File: src/rtl/alu_ctrl_top.sv
// Sequenced ALU front end: buttons capture A, B and opcode in order from the
// switches, then one registered ALU operation drives the LEDs and flags.
module alu_ctrl_top #(
    parameter int N_BITS = 8,
    parameter int N_B    = 3
) (
    input  logic              clock,
    input  logic              reset,
    input  logic [N_BITS-1:0] i_SWs,
    input  logic [N_B-1:0]    i_buttons,
    output logic [N_BITS-1:0] o_led,
    output logic              o_zero,
    output logic              o_carry,
    output logic              o_overflow,
    output logic              o_valid,
    output logic              o_err,
    output logic [2:0]        o_state
);

    typedef enum logic [2:0] {
        S_A    = 3'd0,
        S_B    = 3'd1,
        S_OP   = 3'd2,
        S_EXEC = 3'd3,
        S_DONE = 3'd4
    } state_t;

    localparam logic [5:0] OP_ADD = 6'b100000;
    localparam logic [5:0] OP_SUB = 6'b100010;
    localparam logic [5:0] OP_AND = 6'b100100;
    localparam logic [5:0] OP_OR  = 6'b100101;
    localparam logic [5:0] OP_XOR = 6'b100110;
    localparam logic [5:0] OP_SRA = 6'b000011;
    localparam logic [5:0] OP_SRL = 6'b000010;
    localparam logic [5:0] OP_NOR = 6'b100111;

    localparam int                MSB       = N_BITS - 1;
    localparam logic [N_BITS-1:0] SHIFT_LIM = N_BITS[N_BITS-1:0];

    state_t              state_q, state_d;
    logic [N_B-1:0]      btn_q;
    logic [N_B-1:0]      btn_edge;
    logic [N_BITS-1:0]   a_q, a_d;
    logic [N_BITS-1:0]   b_q, b_d;
    logic [5:0]          op_q, op_d;
    logic [N_BITS-1:0]   led_q, led_d;
    logic                zero_q, zero_d;
    logic                carry_q, carry_d;
    logic                ovf_q, ovf_d;
    logic                valid_q, valid_d;
    logic                err_q, err_d;

    logic [N_BITS:0]          sum_w;
    logic [N_BITS-1:0]        diff_w;
    logic signed [N_BITS-1:0] a_s;
    logic signed [N_BITS-1:0] sra_w;
    logic                     shift_big;
    logic [N_BITS-1:0]        res_w;
    logic                     carry_w;
    logic                     ovf_w;
    logic                     err_w;

    assign btn_edge  = i_buttons & ~btn_q;
    assign sum_w     = {1'b0, a_q} + {1'b0, b_q};
    assign diff_w    = a_q - b_q;
    assign a_s       = $signed(a_q);
    assign sra_w     = a_s >>> b_q;
    assign shift_big = (b_q >= SHIFT_LIM);

    always_comb begin
        res_w   = '0;
        carry_w = 1'b0;
        ovf_w   = 1'b0;
        err_w   = 1'b0;
        case (op_q)
            OP_ADD: begin
                res_w   = sum_w[N_BITS-1:0];
                carry_w = sum_w[N_BITS];
                ovf_w   = (a_q[MSB] == b_q[MSB]) && (sum_w[MSB] != a_q[MSB]);
            end
            OP_SUB: begin
                res_w   = diff_w;
                carry_w = (a_q < b_q);
                ovf_w   = (a_q[MSB] != b_q[MSB]) && (diff_w[MSB] != a_q[MSB]);
            end
            OP_AND: res_w = a_q & b_q;
            OP_OR:  res_w = a_q | b_q;
            OP_XOR: res_w = a_q ^ b_q;
            OP_NOR: res_w = ~(a_q | b_q);
            OP_SRL: res_w = shift_big ? '0 : (a_q >> b_q);
            OP_SRA: res_w = shift_big ? {N_BITS{a_q[MSB]}} : sra_w;
            default: err_w = 1'b1;
        endcase
    end

    // Each state reacts only to its own button edge; all others are ignored.
    always_comb begin
        state_d = state_q;
        a_d     = a_q;
        b_d     = b_q;
        op_d    = op_q;
        led_d   = led_q;
        zero_d  = zero_q;
        carry_d = carry_q;
        ovf_d   = ovf_q;
        valid_d = valid_q;
        err_d   = err_q;
        case (state_q)
            S_A: begin
                if (btn_edge[2]) begin
                    a_d     = i_SWs;
                    state_d = S_B;
                end
            end
            S_B: begin
                if (btn_edge[1]) begin
                    b_d     = i_SWs;
                    state_d = S_OP;
                end
            end
            S_OP: begin
                if (btn_edge[0]) begin
                    op_d    = i_SWs[5:0];
                    state_d = S_EXEC;
                end
            end
            S_EXEC: begin
                led_d   = res_w;
                zero_d  = (res_w == '0);
                carry_d = carry_w;
                ovf_d   = ovf_w;
                err_d   = err_w;
                valid_d = 1'b1;
                state_d = S_DONE;
            end
            S_DONE: begin
                if (btn_edge[2]) begin
                    a_d     = i_SWs;
                    valid_d = 1'b0;
                    err_d   = 1'b0;
                    state_d = S_B;
                end
            end
            default: state_d = S_A;
        endcase
    end

    // btn_q resets to ones so a button held through reset must be re-pressed.
    always_ff @(posedge clock or posedge reset) begin
        if (reset) begin
            state_q <= S_A;
            btn_q   <= '1;
            a_q     <= '0;
            b_q     <= '0;
            op_q    <= '0;
            led_q   <= '0;
            zero_q  <= 1'b0;
            carry_q <= 1'b0;
            ovf_q   <= 1'b0;
            valid_q <= 1'b0;
            err_q   <= 1'b0;
        end else begin
            state_q <= state_d;
            btn_q   <= i_buttons;
            a_q     <= a_d;
            b_q     <= b_d;
            op_q    <= op_d;
            led_q   <= led_d;
            zero_q  <= zero_d;
            carry_q <= carry_d;
            ovf_q   <= ovf_d;
            valid_q <= valid_d;
            err_q   <= err_d;
        end
    end

    assign o_led      = led_q;
    assign o_zero     = zero_q;
    assign o_carry    = carry_q;
    assign o_overflow = ovf_q;
    assign o_valid    = valid_q;
    assign o_err      = err_q;
    assign o_state    = state_q;

endmodule

File: config.mk
export PLATFORM = ihp-sg13g2
export DESIGN_NAME = alu_ctrl_top
export DESIGN_NICKNAME = d
export VERILOG_FILES = /design/src/rtl/alu_ctrl_top.sv
export SDC_FILE = /design/constraint.sdc
export NUM_CORES = 1
export LEC_CHECK = 0
export BUFFER_PORTS_ARGS = -buffer_cell sg13g2_buf_2
export CORE_AREA = 22 22 128 131
export DETAILED_ROUTE_END_ITERATION = 12
export DIE_AREA = 0 0 150 153
export PLACE_DENSITY_LB_ADDON = 0.05
export SYNTH_ARGS = -nofsm -noshare
export SYNTH_HDL_FRONTEND = slang
export SYNTH_SLANG_ARGS = --single-unit
File: constraint.sdc
create_clock -name clock -period 2.1 [get_ports clock]
set_clock_uncertainty 0.15 [all_clocks]
set_input_delay 0.105 -clock clock [delete_from_list [all_inputs] [get_ports clock]]
set_output_delay 0.105 -clock clock [all_outputs]
set_load 0.005 [all_outputs]
==> results of run 1 <==
worst max-delay path: stages, from the launching register on:
cell and delay [ns]:
sg13g2_dfrbpq_1 0.25, sg13g2_a21o_1 0.15, sg13g2_a221oi_1 0.20, sg13g2_buf_2 0.18, sg13g2_nor4_2 0.07, sg13g2_nor4_2 0.20, sg13g2_mux2_1 0.22, sg13g2_nor4_1 0.16
sg13g2_nand4_1 0.15, sg13g2_o21ai_1 0.10
cell families (layout without fill, tap and decap cells):
kind of cell              Yosys count  count (layout)  synth area share, %
and+or+nand+nor                   200             200                 28.9
buffers and inverters              63             127                 9.60
DFF                                41              41                 30.9
xor gates and xnor gates           12              12                 2.68
AOI/OAI and AO/OA                 115             115                 18.1
muxes                              33              33                 9.83
state kept, by name (all words and copies together) (netlist names):
signal	flops
a_q	8
b_q	8
btn_q	3
o_carry	1
o_err	1
o_led	8
o_overflow	1
o_state	3
o_valid	1
o_zero	1
op_q	6
through the flow:
step           utilization, %  area (µm²)
2_1_floorplan               -        6500
3_3_place_gp             59.3        6630
3_5_place_dp             59.3        6630
4_1_cts                  62.5        6980
5_1_grt                  62.5        6980
6_report                 62.5        6980
metal layers:
metal   part of all wire, %  global-route usage, %  vias up
Metal4                  5.8                      0        6
Metal3                   42                   12.7      147
Metal1                    -                      -     1786
Metal2                   51                   21.7     1633
Metal5                 0.46                  0.111        -
final timing paths:
| check | to | slack [ns] | from | depth (start not counted) |
|---|---|---|---|---|
| worst max register to register | o_zero | 0.14 | b_q[1] | 9 |
| worst min-delay path | b_q[5] | 0.02 | reset | 2 |
| worst max-delay path | o_zero | 0.14 | b_q[1] | 9 |
| worst min register to register | o_led[4] | 0.14 | o_led[4] | 2 |
| min in group clock | o_led[4] | 0.14 | o_led[4] | 2 |
| max in group asynchronous | o_zero | 1.26 | reset | 4 |
power by group:
part / internal (mW) / switching [mW] / total (mW)
sequential: 1.51 / 0.255 / 1.77
clock: 0.168 / 0.186 / 0.354
combinational: 1.23 / 1.64 / 2.87
total: 2.91 / 2.09 / 4.99
layout by cell type, fill, tap and decap left out, types with 16 or more instances in the layout:
| cell type | netlist | final |
|---|---|---|
| sg13g2_o21ai_1 | 51 | 51 |
| sg13g2_nand2_1 | 50 | 50 |
| sg13g2_buf_1 | 19 | 46 |
| sg13g2_dfrbpq_1 | 41 | 41 |
| sg13g2_buf_2 | 12 | 35 |
| sg13g2_nor2_1 | 34 | 34 |
| sg13g2_mux2_1 | 31 | 31 |
| sg13g2_inv_1 | 19 | 26 |
| sg13g2_a21oi_1 | 26 | 26 |
| sg13g2_nand3_1 | 19 | 19 |
| sg13g2_a22oi_1 | 16 | 16 |
layout make-up:
class	instances	area share, %
Clock buffer	9	1.87
Clock inverter	7	0.546
Inverter	19	1.48
Multi-Input combinational cell	360	55.4
Sequential cell	41	28.8
Timing Repair Buffer	92	11.9
==> metrics, run 1 <==
gate count after technology mapping ~460; fraction of layout instances using a drive strength above 1 between 10% and 20%; All-Layer GR Usage 8.40%; highest achievable clock rate 510 MHz; P per Cell Area approximately 700 nW/µm²; Crit Path Category flip-flop to flip-flop; total of cells resized after clock tree synthesis 0; unrepaired setup endpoints after global routing no; Synth top cells by count sg13g2_o21ai_1, sg13g2_nand2_1, sg13g2_dfrbpq_1; number of diodes added for antenna fixing 0; final hold violation count 0; arrival time at the worst endpoint approximately 1.9 ns; Longest Clk Path Bufs 2; worst max-slew margin expressed relative to the limit 75.9%; pin count of the biggest net entering global routing 9; CTS buffer count 9; Placeable Area ~11000 µm²; setup slack of the critical path after layout around 0.14 ns; ratio of final minimum period to clock period between 90% and 100%; buffer count from post-CTS setup fixing 0; starting utilization of the core area roughly 58%; number of placed I/O pins 29; clock tree from TritonCTS built; ranking of synthesized cells by area sg13g2_dfrbpq_1, sg13g2_mux2_1, sg13g2_o21ai_1; Total Die Area around 23000 µm²; Starting DRT DRC Count roughly 210; Cell Rows 28; Routed Metal2 length about 7 mm; via count of the first global-routing pass about 3500; Skew-Pair Late Insertion Delay approximately 0.23 ns; total of buffers placed on input and output ports 28; outcome completed; post-synthesis register bit count 41; number of antenna violations at the first check in global routing 0; max-slew violations 0; Total Routed Length 13.9 mm; mean area per synthesized cell 14.0 µm²; total number of clock tree sinks ~40; overall overflow remaining after global route 0; WL/cell around 26 µm; detailed-routed wire length on Metal4 a little over 800 µm; CTS H-tree lvls 3; chip width roughly 150 µm; instance count after placement with tap cells included between 500 and 600; worst min-delay path category input pin to asynchronous set/reset pin; post-route minimum period 1.96 ns; kind of launch point of the worst setup path flip-flop; most frequently used cell type in the post-synthesis netlist sg13g2_o21ai_1; most used flip-flop cell after synthesis sg13g2_dfrbpq_1; warnings from Yosys 1; post-synthesis sequential area ratio a little under a third; die extent in y 153 µm; clock transition at the register clock pins on the worst setup and hold paths after CTS 0.05 ns; remaining number of nets flagged by the antenna check after routing 0; count of placed standard cells in the final layout, fillers left out between 500 and 600; worst hold margin approximately 0.021 ns; routed wire length on Metal3 a little under 6 mm; net count after synthesis approximately 480; DRT Pass-1 Iters 4; FILL cells 608; critical path data required time around 2 ns; setup TNS 0 ns; register cell area after layout around 2000 µm²; Layout Area Growth over Synthesis 7.37%; Place WS about 0.2 ns; synthesized cell area approximately 6500 µm²; detail-routed via count per cell between 6 and 7; crit path max fanout 8; number of remaining DRC errors 0; most area-hungry cell type in the Yosys netlist sg13g2_dfrbpq_1; net count of the finished layout roughly 540; total chip power ~5 mW; max-cap check violation count 0; Distinct cells, synth 38; count of vias placed by the detailed router about 3600; pins over their fanout limit 0; fraction of post-synthesis cell area in the top cell type by area between 30% and 40%; root buffer cell sg13g2_buf_4; final number of setup-violating endpoints 0; peak supply drop roughly 6.3 mV; count of inserted tapcells 0; wire length of the first global-routing pass 22.2 mm; gpl congestion 0.524; actual slew at the worst max-slew pin between 0.6 and 0.7 ns; Critical Path End Type flip-flop; leakage power between 200 and 300 nW; quantity of hold-fixing buffers added after cts 11; Multi-input gate area slightly below 4000 µm²; dpl hpwl between 10 and 15 mm
(Power assumes the default switching activity.)
==> run 2: changes to the inputs <==
Settings changed: CORE_AREA 22 22 128 131 to 22 22 144 147, DIE_AREA 0 0 150 153 to 0 0 166 169.
==> run 2 against run 1 <==
Final cell count rose by 0.95%. First-iteration DRC count fell by 12%. Hold slack improved by 0.12 ns. Maximum frequency rose by 1.1%. Die area rose by 22%. Count of clock-buffer cells in the layout did not move. Utilization fell by 15 points. Clock power rose by 5%. Power rose by 0.64%. Highest routed layer is now Metal4. Largest power group unchanged. Critical endpoint unchanged. Combinational power barely moved.
==> metrics, run 2 (synthesized netlist as in run 1, its figures left out) <==
critical path data required time 2.05 ns (about the same); worst hold margin 0.137 ns (was 0.0207 ns); WL/cell 27.7 µm (was 26.4 µm); max-slew violations 0 (unchanged); final number of setup-violating endpoints 0 (unchanged); Skew-Pair Late Insertion Delay 0.23 ns (about the same); Cell Chain, Critical Path or2_1 > o21ai_1 > nor4_2 > nor4_2 > mux2_1 > nor4_1 > nand4_1 > o21ai_1 (was a21o_1 > a221oi_1 > buf_2 > nor4_2 > nor4_2 > mux2_1 > nor4_1 > nand4_1 > o21ai_1); clock transition at the register clock pins on the worst setup and hold paths after CTS 0.05 ns (about the same); Placeable Area 14700 µm² (was 11200 µm²); clock tree from TritonCTS built (unchanged); number of placed I/O pins 29 (unchanged); crit path max fanout 8 (unchanged); commonest non-fill, non-tap cell in the layout sg13g2_o21ai_1 (unchanged); unrepaired setup endpoints after global routing no (unchanged); Total Routed Length 14.8 mm (was 13.9 mm); worst path bufs/invs 0 (was 1); final hold violation count 0 (unchanged); arrival time at the worst endpoint 1.89 ns (was 1.91 ns); post-route minimum period 1.94 ns (was 1.96 ns); via count of the first global-routing pass 3512 (was 3468); Metal2 routing resource usage after global routing 18.8% (was 21.7%); global routing Metal4 resource utilization 0% (unchanged); root buffer cell sg13g2_buf_4 (unchanged); overall overflow remaining after global route 0 (unchanged); CTS H-tree lvls 3 (unchanged); Critical Path End Type flip-flop (unchanged); Longest Clk Path Bufs 2 (unchanged); Crit Path Category flip-flop to flip-flop (unchanged); pin count of the biggest net entering global routing 9 (unchanged); max-cap check violation count 0 (unchanged); kind of launch point of the worst setup path flip-flop (unchanged); number of diodes added for antenna fixing 0 (unchanged); FILL cells 955 (was 608); All-Layer GR Usage 7.26% (was 8.40%); Cell Rows 32 (was 28); number of remaining DRC errors 0 (unchanged); most used cells in the layout excluding fill and tap cells sg13g2_o21ai_1, sg13g2_nand2_1, sg13g2_buf_1, sg13g2_dfrbpq_1, sg13g2_buf_2 (unchanged); peak supply drop 8.71 mV (was 6.34 mV); outcome completed (unchanged); dpl hpwl 11.6 mm (was 10.9 mm); count of inserted tapcells 0 (unchanged); P per Cell Area 715 nW/µm² (about the same); remaining number of nets flagged by the antenna check after routing 0 (unchanged); total of buffers placed on input and output ports 28 (unchanged); pins over their fanout limit 0 (unchanged); setup TNS 0 ns (unchanged); Total Die Area 28100 µm² (was 23000 µm²); net count of the finished layout 541 (was 536); Layout Area Growth over Synthesis 8.12% (was 7.37%); fraction of layout instances using a drive strength above 1 11.8% (was 11.6%); detail-routed via count per cell 6.62 (was 6.77); CTS buffer count 9 (unchanged); largest delay contributor family on the critical path simple AND/OR/NAND/NOR gates (unchanged); DRT Pass-1 Iters 4 (unchanged); worst max-slew margin expressed relative to the limit 83.5% (was 75.9%); starting utilization of the core area 44.1% (was 58.2%); leakage power 502 nW (was 295 nW); wire length of the first global-routing pass 23.5 mm (was 22.2 mm); ratio of final minimum period to clock period 92.2% (was 93.3%); Starting DRT DRC Count 183 (was 207); highest achievable clock rate 516 MHz (was 510 MHz); total number of clock tree sinks 41 (unchanged); worst min-delay path category flip-flop to flip-flop (was input pin to asynchronous set/reset pin); routing usage on Metal3 11.2% (was 12.7%); number of antenna violations at the first check in global routing 0 (unchanged); gr busiest metal Metal2 (unchanged); Crit path largest cell delay 0.27 ns (was 0.25 ns); die extent in y 169 µm (was 153 µm); crit path max-delay cell type sg13g2_o21ai_1 (was sg13g2_dfrbpq_1); chip width 166 µm (was 150 µm); gpl congestion 0.498 (was 0.524); actual slew at the worst max-slew pin 0.413 ns (was 0.604 ns); count of vias placed by the detailed router 3527 (was 3572)
[run 2: tightest hold or removal path, cell delays in order (launching register included)]
cell and delay, ns:
sg13g2_dfrbpq_1 0.18, sg13g2_nand2_1 0.04, sg13g2_o21ai_1 0.04
[run 2: power breakdown]
group	internal (mW)	switching, mW
clock network	0.168	0.202
registers	1.51	0.257
logic	1.25	1.64
total	2.92	2.10
[run 2: through the flow]
stage	util [%]	instance area (µm²)	worst slack [ns]	total power, mW	cells
global placement	45.0	6640	0.145	4.59	503
floorplan	-	6500	0.426	4.04	464
CTS	47.5	7010	0.116	5.00	531
global route	47.7	7030	0.0134	5.42	533
finish	47.7	7030	0.163	5.03	533
detailed placement	45.0	6640	0.132	4.60	503
[run 2: cell type report]
cell class	count	area (µm²)	area share, %
timing repair buffer	97	880	12.5
inverter	19	103	1.47
multi-input combinational	360	3870	55.0
clock buffer	9	131	1.86
clock inverter	7	38.1	0.542
sequential	41	2010	28.6
[run 2: per-layer routing]
| metal | wire, µm | share of wire (%) |
|---|---|---|
| Metal2 | 7570 | 51 |
| Metal3 | 6610 | 45 |
| Metal4 | 600 | 4.1 |
| Metal5 | 0 | 0 |
[run 2: path summary, 6_finish.rpt]
kind                       startpoint  cells after the start       end  slack (ns)
max                            a_q[2]                      8    o_zero        0.16
min                          o_led[4]                      2  o_led[4]        0.14
min in group asynchronous       reset                      3  btn_q[0]        0.34
max in group asynchronous       reset                      5    a_q[2]        0.94
max reg2reg                    a_q[2]                      8    o_zero        0.16
min reg2reg                  o_led[4]                      2  o_led[4]        0.14
[run 2: what timing repair did]
item | in CTS | in global routing
endpoints found under the hold margin | 28 | 0
hold buffers | 12 | 0
setup buffers | 0 | 2
resized for setup | 0 | 3
endpoints found under the setup margin | 0 | 1
==> run 3: changes to the inputs <==
==> constraint.sdc (replaced) <==
create_clock -name clock -period 2.1 [get_ports clock]
set_clock_uncertainty 0.15 [all_clocks]
set_input_delay 0.525 -clock clock [delete_from_list [all_inputs] [get_ports clock]]
set_output_delay 0.525 -clock clock [all_outputs]
set_load 0.005 [all_outputs]
==> run 3 against run 2 <==
Hold slack hardly changed. First-iteration DRC count is 28% lower. Setup slack worse by 0.015 ns. Combinational power is 1% lower. Power shrank 0.64%. Maximum frequency down 0.77%. Count of clock-buffer cells in the layout unchanged. Cell area decreased by 2.9%. Final cell count shrank 2.4%. Utilization shrank 1.4 points. Die area did not move. Critical path depth stayed put. Largest cell class unchanged.
==> metrics, run 3 (synthesized netlist as in run 1, its figures left out) <==
outcome completed (unchanged); Total Routed Length 14.9 mm (was 14.8 mm); routed wire length on Metal3 6.51 mm (was 6.61 mm); Placeable Area 14700 µm² (unchanged); pin count of the biggest net entering global routing 9 (unchanged); worst hold margin 0.137 ns (about the same); number of diodes added for antenna fixing 0 (unchanged); arrival time at the worst endpoint 1.91 ns (was 1.89 ns); final number of setup-violating endpoints 0 (unchanged); quantity of hold-fixing buffers added after cts 0 (was 12); Starting DRT DRC Count 132 (was 183); Skew-Pair Late Insertion Delay 0.23 ns (about the same); critical path data required time 2.06 ns (was 2.05 ns); ratio of final minimum period to clock period 93.0% (was 92.2%); WL/cell 28.6 µm (was 27.7 µm); gpl congestion 0.504 (was 0.498); worst min-delay path category flip-flop to flip-flop (unchanged); net count of the finished layout 528 (was 541); most used cells in the layout excluding fill and tap cells sg13g2_buf_1, sg13g2_o21ai_1, sg13g2_nand2_1, sg13g2_dfrbpq_1, sg13g2_nor2_1 (was sg13g2_o21ai_1, sg13g2_nand2_1, sg13g2_buf_1, sg13g2_dfrbpq_1, sg13g2_buf_2); starting utilization of the core area 44.1% (unchanged); kind of launch point of the worst setup path flip-flop (unchanged); worst max-slew margin expressed relative to the limit 83.6% (was 83.5%); max-slew violations 0 (unchanged); clock tree from TritonCTS built (unchanged); commonest non-fill, non-tap cell in the layout sg13g2_buf_1 (was sg13g2_o21ai_1); via count of the first global-routing pass 3525 (was 3512); total of cells resized after clock tree synthesis 0 (unchanged); actual slew at the worst max-slew pin 0.412 ns (was 0.413 ns); CTS H-tree lvls 3 (unchanged); clock transition at the register clock pins on the worst setup and hold paths after CTS 0.05 ns (about the same); detailed-routed wire length on Metal4 468 µm (was 600 µm); unrepaired setup endpoints after global routing no (unchanged); root buffer cell sg13g2_buf_4 (unchanged); post-route cell area 6830 µm² (was 7030 µm²); count of placed standard cells in the final layout, fillers left out 520 (was 533); crit path max fanout 7 (was 8); instance count after placement with tap cells included 504 (was 503); Crit Path Category flip-flop to flip-flop (unchanged); total number of clock tree sinks 41 (unchanged); number of antenna violations at the first check in global routing 0 (unchanged); Critical Path End Type flip-flop (unchanged); Layout Area Growth over Synthesis 5.02% (was 8.12%); Total Die Area 28100 µm² (unchanged); P per Cell Area 731 nW/µm² (was 715 nW/µm²); number of remaining DRC errors 0 (unchanged); fraction of layout instances using a drive strength above 1 10.8% (was 11.8%); remaining number of nets flagged by the antenna check after routing 0 (unchanged); max-cap check violation count 0 (unchanged); count of vias placed by the detailed router 3540 (was 3527); dpl hpwl 11.7 mm (was 11.6 mm); total chip power 4.99 mW (was 5.03 mW); Cell Rows 32 (unchanged); post-route minimum period 1.95 ns (was 1.94 ns); DRT Pass-1 Iters 5 (was 4); final hold violation count 0 (unchanged); Routed Metal2 length 7.86 mm (was 7.57 mm); area of placed instances 6660 µm² (was 6640 µm²); die extent in y 169 µm (unchanged); leakage power 511 nW (was 502 nW); number of placed I/O pins 29 (unchanged); wire length of the first global-routing pass 23.3 mm (was 23.5 mm); highest achievable clock rate 512 MHz (was 516 MHz); buffer count from post-CTS setup fixing 0 (unchanged); peak supply drop 9.65 mV (was 8.71 mV); detail-routed via count per cell 6.81 (was 6.62); All-Layer GR Usage 7.21% (was 7.26%); count of inserted tapcells 0 (unchanged); total of buffers placed on input and output ports 28 (unchanged); Longest Clk Path Bufs 2 (unchanged); FILL cells 963 (was 955); pins over their fanout limit 0 (unchanged); chip width 166 µm (unchanged); setup TNS 0 ns (unchanged); CTS buffer count 9 (unchanged); overall overflow remaining after global route 0 (unchanged)
[run 3: worst max-delay path, cell delays in order, from the launching register on]
cell,delay (ns)
sg13g2_dfrbpq_1,0.23
sg13g2_a21o_1,0.15
sg13g2_a221oi_1,0.34
sg13g2_nor4_2,0.13
sg13g2_nor4_2,0.21
sg13g2_mux2_1,0.22
sg13g2_nor4_1,0.16
sg13g2_nand4_1,0.15
sg13g2_o21ai_1,0.10
[run 3: power breakdown]
| part | internal (mW) | total (mW) | switching, mW |
|---|---|---|---|
| logic | 1.21 | 2.85 | 1.64 |
| registers | 1.51 | 1.77 | 0.261 |
| clock network | 0.168 | 0.370 | 0.202 |
| total | 2.89 | 4.99 | 2.11 |
[run 3: metal layers]
layer	share of wire [%]	global-route usage [%]
Metal2	53	18.6
Metal3	44	11.1
Metal4	3.2	0.130
Metal5	0.13	0
[run 3: path summary, 6_finish.rpt]
check / startpoint / to / slack (ns) / cells past startpoint
max in group asynchronous: reset / a_q[3] / 0.93 / 4
hold / removal: o_led[4] / o_led[4] / 0.14 / 2
hold reg to reg: o_led[4] / o_led[4] / 0.14 / 2
setup / recovery: a_q[0] / o_zero / 0.15 / 8
min in group asynchronous: reset / a_q[5] / 0.48 / 2
setup reg to reg: a_q[0] / o_zero / 0.15 / 8
[run 3: final cells by class]
| cell class | instances | area [µm²] | share of cell area [%] |
|---|---|---|---|
| Multi-Input combinational cell | 360 | 3870 | 56.7 |
| Sequential cell | 41 | 2010 | 29.4 |
| Timing Repair Buffer | 84 | 679 | 9.94 |
| Clock buffer | 9 | 131 | 1.91 |
| Inverter | 19 | 103 | 1.51 |
| Clock inverter | 7 | 38.1 | 0.558 |
[run 3: metrics by stage]
stage               util, %  worst slack [ns]
floorplan                 -             0.426
global placement       45.2             0.200
detailed placement     45.2             0.193
CTS                    46.3             0.175
global route           46.3            0.0352
finish                 46.3             0.148
